## src/rtl/vc_dest_arbiter.sv

```systemverilog
// -----------------------------------------------------------------------------
// vc_dest_arbiter
//
// Purpose:
//   Drains the VC0 and VC1 FIFOs one word per cycle and forwards each word to
//   destination FIFO D0 or D1, selected by bit DEST_BIT of the word. VC0 has
//   priority, but after MAX_VC0_BURST consecutive VC0 pops with VC1 waiting,
//   one VC1 pop is forced so VC1 cannot starve. Pops stop whenever either
//   destination reports almost_full. Words already popped are always
//   delivered. Per-destination push counters wrap.
//
// Timing:
//   pop in cycle N -> FIFO read data valid in N+1 (captured at end of N+1)
//   -> push_Dx/data_Dx high in N+2 for one cycle. At most two words are in
//   flight, so the D0/D1 almost_full thresholds must leave two free entries.
//
// Ports:
//   i_clk              rising-edge clock
//   i_reset            synchronous, active-high reset
//   i_empty_fifo_VC0   VC0 FIFO empty
//   i_empty_fifo_VC1   VC1 FIFO empty
//   i_data_out_VC0     VC0 read data, valid the cycle after a VC0 pop
//   i_data_out_VC1     VC1 read data, valid the cycle after a VC1 pop
//   i_almost_full_D0   D0 FIFO almost full
//   i_almost_full_D1   D1 FIFO almost full
//   o_pop_VC0_fifo     read strobe to VC0 (combinational)
//   o_pop_VC1_fifo     read strobe to VC1 (combinational)
//   o_push_D0          write strobe to D0 (registered)
//   o_push_D1          write strobe to D1 (registered)
//   o_data_D0          write data to D0, holds last pushed value
//   o_data_D1          write data to D1, holds last pushed value
//   o_idle             FSM idle and nothing in flight
//   o_count_D0         words pushed to D0 since reset (wraps)
//   o_count_D1         words pushed to D1 since reset (wraps)
// -----------------------------------------------------------------------------
module vc_dest_arbiter #(
  parameter int data_width    = 6,
  parameter int DEST_BIT      = 4,
  parameter int MAX_VC0_BURST = 4,
  parameter int CNT_WIDTH     = 8
) (
  input  logic                  i_clk,
  input  logic                  i_reset,
  input  logic                  i_empty_fifo_VC0,
  input  logic                  i_empty_fifo_VC1,
  input  logic [data_width-1:0] i_data_out_VC0,
  input  logic [data_width-1:0] i_data_out_VC1,
  input  logic                  i_almost_full_D0,
  input  logic                  i_almost_full_D1,
  output logic                  o_pop_VC0_fifo,
  output logic                  o_pop_VC1_fifo,
  output logic                  o_push_D0,
  output logic                  o_push_D1,
  output logic [data_width-1:0] o_data_D0,
  output logic [data_width-1:0] o_data_D1,
  output logic                  o_idle,
  output logic [CNT_WIDTH-1:0]  o_count_D0,
  output logic [CNT_WIDTH-1:0]  o_count_D1
);

  localparam int BW = $clog2(MAX_VC0_BURST + 1);
  localparam logic [BW-1:0] BURST_MAX = BW'(MAX_VC0_BURST);

  typedef enum logic [1:0] {
    ST_IDLE   = 2'd0,
    ST_ACTIVE = 2'd1,
    ST_STALL  = 2'd2
  } state_t;

  state_t r_state;
  state_t w_state_nxt;

  logic                  w_af;
  logic                  w_any_vc;
  logic                  w_can_pop;
  logic                  w_pick_vc1;
  logic                  w_pop_vc0;
  logic                  w_pop_vc1;
  logic                  w_pop_any;
  logic [BW-1:0]         r_burst;
  logic [BW-1:0]         w_burst_nxt;

  // stage 1: a word popped last cycle whose data is on the FIFO read port now
  logic                  r_s1_valid;
  logic                  r_s1_from_vc1;
  logic [data_width-1:0] w_s1_word;
  logic                  w_s1_to_d1;

  logic                  r_push_D0;
  logic                  r_push_D1;
  logic [data_width-1:0] r_data_D0;
  logic [data_width-1:0] r_data_D1;
  logic [CNT_WIDTH-1:0]  r_count_D0;
  logic [CNT_WIDTH-1:0]  r_count_D1;
  logic                  r_idle;

  assign w_af      = i_almost_full_D0 | i_almost_full_D1;
  assign w_any_vc  = ~i_empty_fifo_VC0 | ~i_empty_fifo_VC1;
  assign w_can_pop = (r_state == ST_ACTIVE) & ~w_af;
  assign w_pop_any = w_pop_vc0 | w_pop_vc1;

  assign w_s1_word  = r_s1_from_vc1 ? i_data_out_VC1 : i_data_out_VC0;
  assign w_s1_to_d1 = w_s1_word[DEST_BIT];

  // Source select and pop strobes
  always_comb begin
    w_pick_vc1 = 1'b0;
    w_pop_vc0  = 1'b0;
    w_pop_vc1  = 1'b0;
    // VC1 wins when VC0 has nothing, or VC0 has used up its burst allowance
    if (!i_empty_fifo_VC1 && (i_empty_fifo_VC0 || (r_burst == BURST_MAX))) begin
      w_pick_vc1 = 1'b1;
    end else begin
      w_pick_vc1 = 1'b0;
    end
    if (w_can_pop) begin
      w_pop_vc1 = w_pick_vc1 & ~i_empty_fifo_VC1;
      w_pop_vc0 = ~w_pick_vc1 & ~i_empty_fifo_VC0;
    end else begin
      w_pop_vc1 = 1'b0;
      w_pop_vc0 = 1'b0;
    end
  end

  // Anti-starvation burst counter next value
  always_comb begin
    w_burst_nxt = r_burst;
    if (i_empty_fifo_VC1 || w_pop_vc1) begin
      w_burst_nxt = '0;
    end else if (w_pop_vc0 && (r_burst != BURST_MAX)) begin
      w_burst_nxt = r_burst + BW'(1);
    end else begin
      w_burst_nxt = r_burst;
    end
  end

  // FSM next-state logic
  always_comb begin
    w_state_nxt = r_state;
    case (r_state)
      ST_IDLE: begin
        if (w_any_vc) w_state_nxt = ST_ACTIVE;
        else          w_state_nxt = ST_IDLE;
      end
      ST_ACTIVE: begin
        if (w_af)                         w_state_nxt = ST_STALL;
        else if (!w_any_vc && !r_s1_valid) w_state_nxt = ST_IDLE;
        else                              w_state_nxt = ST_ACTIVE;
      end
      ST_STALL: begin
        if (w_af)          w_state_nxt = ST_STALL;
        else if (w_any_vc) w_state_nxt = ST_ACTIVE;
        else               w_state_nxt = ST_IDLE;
      end
      default: w_state_nxt = ST_IDLE;
    endcase
  end

  // FSM state, burst counter and stage-1 tracking
  always_ff @(posedge i_clk) begin
    if (i_reset) begin
      r_state       <= ST_IDLE;
      r_burst       <= '0;
      r_s1_valid    <= 1'b0;
      r_s1_from_vc1 <= 1'b0;
    end else begin
      r_state       <= w_state_nxt;
      r_burst       <= w_burst_nxt;
      r_s1_valid    <= w_pop_any;
      r_s1_from_vc1 <= w_pop_vc1;
    end
  end

  // Destination push strobes, data and counters
  always_ff @(posedge i_clk) begin
    if (i_reset) begin
      r_push_D0  <= 1'b0;
      r_push_D1  <= 1'b0;
      r_data_D0  <= '0;
      r_data_D1  <= '0;
      r_count_D0 <= '0;
      r_count_D1 <= '0;
    end else begin
      r_push_D0 <= r_s1_valid & ~w_s1_to_d1;
      r_push_D1 <= r_s1_valid & w_s1_to_d1;
      if (r_s1_valid && !w_s1_to_d1) begin
        r_data_D0  <= w_s1_word;
        r_count_D0 <= r_count_D0 + CNT_WIDTH'(1);
      end else begin
        r_data_D0  <= r_data_D0;
        r_count_D0 <= r_count_D0;
      end
      if (r_s1_valid && w_s1_to_d1) begin
        r_data_D1  <= w_s1_word;
        r_count_D1 <= r_count_D1 + CNT_WIDTH'(1);
      end else begin
        r_data_D1  <= r_data_D1;
        r_count_D1 <= r_count_D1;
      end
    end
  end

  // Idle flag, computed from next-cycle state so the output is registered:
  // a pop now becomes stage 1 next cycle, stage 1 now becomes a push next cycle
  always_ff @(posedge i_clk) begin
    if (i_reset) begin
      r_idle <= 1'b1;
    end else begin
      r_idle <= (w_state_nxt == ST_IDLE) & ~w_pop_any & ~r_s1_valid;
    end
  end

  assign o_pop_VC0_fifo = w_pop_vc0;
  assign o_pop_VC1_fifo = w_pop_vc1;
  assign o_push_D0      = r_push_D0;
  assign o_push_D1      = r_push_D1;
  assign o_data_D0      = r_data_D0;
  assign o_data_D1      = r_data_D1;
  assign o_idle         = r_idle;
  assign o_count_D0     = r_count_D0;
  assign o_count_D1     = r_count_D1;

endmodule

```

## config.mk

```make
export PLATFORM = ihp-sg13g2
export DESIGN_NAME = vc_dest_arbiter
export DESIGN_NICKNAME = d
export VERILOG_FILES = /design/src/rtl/vc_dest_arbiter.sv
export SDC_FILE = /design/constraint.sdc
export NUM_CORES = 1
export LEC_CHECK = 0
export ABC_CLOCK_PERIOD_IN_PS = 2000
export BUFFER_PORTS_ARGS = -buffer_cell sg13g2_buf_2
export CAP_MARGIN = 25
export CORE_UTILIZATION = 57
export CTS_CLUSTER_DIAMETER = 120
export DETAILED_ROUTE_END_ITERATION = 16
export PLACE_DENSITY = 0.83
export SETUP_SLACK_MARGIN = 0.05
export SYNTH_ARGS = -nofsm -noshare
export SYNTH_HDL_FRONTEND = slang
export SYNTH_SLANG_ARGS = --single-unit
```

## constraint.sdc

```tcl
create_clock -name i_clk -period 2 [get_ports i_clk]
set_clock_uncertainty 0.2 [all_clocks]
set_input_delay 0.1 -clock i_clk [delete_from_list [all_inputs] [get_ports i_clk]]
set_output_delay 0.1 -clock i_clk [all_outputs]
set_load 0.02 [all_outputs]
```

* Word level (Yosys, flattened, before mapping) *
Cells that the tools add are included.

word-level totals
  bits in registers = 38
  output and inout bits = 33
  bits of input ports = 18
  logic and storage cells = 58

operators by class
  bitwise operators = 17
  reductions and logical operators = 14
  mux-type cells = 9
  add/sub/neg operators = 3
  equality and inequality tests = 4

operators with widths
  operator             count
  $add 8x1->8 const B  2
  $and 1x1->1          7
  $not 1->1            7
  $mux 6               1
  $pmux 2 s3           1
  $logic_and 1x1->1    5
  $mux 1               5
  $logic_not 1->1      4
  $logic_not 2->1      2
  $mux 2               2
  $add 3x1->3 const B  1
  $eq 3x3->1 const B   1
  $ne 3x3->1 const B   1
  $or 1x1->1           3
  $eq 2x1->1 const B   1
  $eq 2x2->1 const B   1
  $logic_or 1x1->1     2
  $reduce_or 2->1      1

* Depth between registers and ports, before layout *
  depth after elaboration = 11
  depth in mapped cells = 7

* Least setup slack after synthesis *
Ideal clock, no wire load.

  path kind = register -> register
  start point = register r_s1_from_vc1
  end point = register r_count_D0[4] (netlist: o_count_D0[4])
  slack = 818 ps
  period minus slack after synthesis = 1,182 ps
  data arrival time = 859 ps
  buffers on the path = 3
  stages on the path, launching flop included = 8
  cells stage by stage = dfrbpq_1 buf_8 mux2_2 buf_8 buf_8 nor3_1 xnor2_1 nor2_1

between the ends
  word-level cells in the longest chain between the ends = 3

RTL lines
  element                 RTL line  RTL
  from (decl)             85        logic r_s1_from_vc1;
  from (signal assigned)  170       r_s1_from_vc1 <= w_pop_vc1;
  $mux 6                  102       assign w_s1_word = r_s1_from_vc1 ? i_data_out_VC1 : i_data_out_VC0;
  $logic_not 1->1         186       if (r_s1_valid && !w_s1_to_d1) begin
  $logic_and 1x1->1       186
  to (signal assigned)    188       r_count_D0 <= r_count_D0 + CNT_WIDTH'(1);
  to (signal assigned)    191       r_count_D0 <= r_count_D0;
  to (decl)               93        logic [CNT_WIDTH-1:0] r_count_D0;

Every way passes these cells.
A chain may end at the register's enable or synchronous reset.

* Final worst setup path *
  start point = input port i_almost_full_D1
  end point = register r_s1_from_vc1

between the ends
  word-level cells in the longest chain between the ends = 4

RTL lines
  element      RTL line  RTL
  from (decl)  49        input logic i_almost_full_D1,
  $or 1x1->1   97        assign w_af = i_almost_full_D0 | i_almost_full_D1;
  $not 1->1    99        assign w_can_pop = (r_state == ST_ACTIVE) & ~w_af;
  $and 1x1->1  99
  $mux 1       116       if (w_can_pop) begin

Every way passes these cells.

==> key figures <==
Status
  • Status: complete, no violations

Power
  • Leakage: 108 nW
  • PwrDens: 327 nW/um2
  • Sw frac: 0.143
  • Sequential power share: 0.716
  • Pint: 1.25 mW
  • Combinational power share: 0.058
  • Psw: 0.208 mW
  • Clk pwr share: 0.225
  • Peak supply drop: 3.37 mV

Clock network
  • Deepest clock path buffer count: 2
  • H-Tree Depth: 3
  • Clock slew at reported path FFs: 0.04 ns
  • Clock root cell: buf_4
  • CTS buffer count: 9
  • TritonCTS Sinks: 38
  • CTS tree: built
  • Clk Latency, worst-skew pair: 0.22 ns
  • Post-CTS sizing: 0

Synthesis
  • Cell Area, Synth: 3410 um2
  • Post-synthesis average cell area: 17.5 um2
  • Synth area leader: dfrbpq_1
  • #FFs+latches synth: 38
  • Unique masters post-synth: 29
  • Cells after Synth: 195
  • Top cells by area, synth: dfrbpq_1 (55%), nor2_1 (9.6%), nor3_1 (4.5%)
  • Ys Warns: 1
  • Yosys top cell area share: 0.546
  • Sequential share of the synthesized area: 0.546

Die
  • Die area: 12600 um2
  • Die X: 112 um
  • Initial Utilization: 0.588
  • Top Ports: 51
  • Placement row count: 20
  • # Taps: 0
  • Core footprint: 5810 um2
  • Die Span Y: 112 um

Final layout
  • Share of cells above drive strength 1: 0.223
  • Fill count: 264
  • Final Instance Area: 4440 um2
  • Multi-input gate area: 1340 um2
  • FF+latch area: 1860 um2
  • Final #Nets: 323
  • Layout area overhead: 30.3%
  • ANT cells: 0
  • Final Util: 0.765

Detailed routing
  • Metal3 wire length: 2.62 mm
  • WL per Instance: 20.4 um
  • Max Used Layer: Metal4
  • Detailed-route DRC error count: 0
  • 1st-iter DRT viols: 81
  • Routed WL: 6.21 mm
  • DR WL Metal4: 130 um
  • Routed Antenna Nets: 0
  • 1st-pass router iterations: 4
  • Detailed-route via count: 1536
  • WL Metal2: 3.46 mm
  • Number of vias per cell: 5.04

Placed design
  • GP Congestion: 0.533
  • Place WS: 0.662 ns
  • Dpl hpwl: 4.73 mm
  • Placed instance area: 4020 um2
  • IO buf count: 50

GRT
  • First-pass GRT wire length: 10.1 mm
  • Initial antenna violation count: 0
  • Tot GR Track Use: 0.0744
  • Gr ovfl total: 0
  • Vias in the first global route: 1555
  • Pin count of the biggest net entering global routing: 9

Critical path
  • Worst reg2reg setup slack: 0.58 ns
  • Setup crit start kind: primary input
  • CP max-delay cell: dlygate4sd3_1
  • CP Max Fanout: 8
  • Crit path cell chain: dlygate4sd3_1 -> buf_2 -> or2_1 -> or2_1 -> nor4_1 -> dlygate4sd3_1
  • Crit end category: register
  • Worst Reg2Reg Path Length in Cells: 5
  • Required time of the critical path: 1.91 ns
  • Worst EP arrival: 1.43 ns
  • Critical path class: primary input to register
  • CP peak stage delay: 0.40 ns

Timing
  • Slew at the pin closest to its max-slew limit: 0.236 ns
  • Max-fanout violation count: 0
  • Crit share post-route: 0.761
  • Final Hold Vio Count: 0
  • Setup violations, final: 0
  • Final worst slack: 0.479 ns
  • Final slew viol count: 0
  • Max Fclk: 657 MHz
  • Final setup TNS: 0 ns
  • Post-layout min period: 1.52 ns
  • Rel. slew slack: 0.906
  • RSZ-0062 raised after global routing: false

Min path
  • Hold Path Depth: 4
  • Min-delay worst type: primary input to register

Run
  • Max Cap Viol: 0
[stage by stage]
step,std cells,power (mW),hold slack [ns]
after floorplan,232,1.10,-0.0393
after global placement,277,1.12,0.0805
after detailed placement,277,1.12,0.0783
after CTS,305,1.46,0.000471
after global routing,305,1.51,0.00295
final,305,1.45,0.0121
[synth_stat cells, drive strengths merged]
master and instances:
nor3 17, o21ai 5, or2 4, nand4 3
nor4 3, tiehi 1, and3 1, inv 7
and4 2, mux2 6, xnor2 9, and2 3
nand2b 5, dfrbpq 38, or4 1, xor2 7
a21oi 8, nor2 46, a22oi 2, nor2b 2
nand2 8, nand3 4, nand3b 1, buf 12
[per-layer routing]
| layer | GRT usage | vias up |
|---|---|---|
| Metal2 | 0.194 | 651 |
| Metal5 | 0 | - |
| Metal3 | 0.114 | 24 |
| Metal4 | 0 | 0 |
| Metal1 | - | 861 |
[what timing repair did]
action / CTS / global route
hold buffers: 17 / 0
setup buffers: 0 / 0
endpoints found under the hold margin: 16 / 0
[power by group through the flow]
| stage | Sequential [mW] | Clock (mW) | Combinational [mW] |
|---|---|---|---|
| global route | 1.04 | 0.370 | 0.0942 |
| detailed placement | 1.05 | 0 | 0.0641 |
| CTS | 1.04 | 0.337 | 0.0824 |
| floorplan | 1.06 | 0 | 0.0438 |
| finish | 1.04 | 0.328 | 0.0848 |
| global placement | 1.05 | 0 | 0.0631 |
[final cells by class]
class	instances	area share
clock buffer	9	0.0294
sequential	38	0.419
clock inverter	2	0.00245
inverter	7	0.00857
multi-input combinational	137	0.303
tie	38	0.0621
timing repair buffer	74	0.176
[layout by cell type (no fill, tap or decap), drive strengths merged, types with 4 or more instances in the layout]
master / count
buf: 66
nor2: 46
dfrbpq: 38
tiehi: 38
nor3: 17
dlygate4sd3: 17
inv: 9
xnor2: 9
a21oi: 8
nand2: 8
xor2: 7
mux2: 6
nand2b: 5
o21ai: 5
nand3: 4
or2: 4
[path summary, 6_finish.rpt]
path / to / start
setup / recovery: r_s1_from_vc1 / i_almost_full_D1
hold / removal: o_data_D1[5] / i_data_out_VC0[5]
setup reg to reg: o_data_D1[1] / r_s1_from_vc1
hold reg to reg: o_data_D1[4] / o_data_D1[4]
[flip-flops by register name, summed over array words and instances, names as in the netlist]
register       cells
o_count_D0         8
o_count_D1         8
o_data_D0          6
o_data_D1          6
o_idle             1
o_push_D0          1
o_push_D1          1
r_burst            3
r_s1_from_vc1      1
r_s1_valid         1
r_state            2
[kinds of logic (layout without fill, tap and decap cells)]
logic type	Yosys count	after routing	synth area share
and+or+nand+nor	100	100	0.250
DFF	38	38	0.546
buffers and inverters	19	92	0.0580
xor gates and xnor gates	16	16	0.0681
AOI/OAI and AO/OA	15	15	0.0409
muxes	6	6	0.0351
other	1	38	0.00213
[worst max-delay path: cells and delay by family]
| family | cells | cell delay [ns] |
|---|---|---|
| and+or+nand+nor | 3 | 0.49 |
| buffers and inverters | 3 | 0.84 |
(Power assumes the default switching activity.)
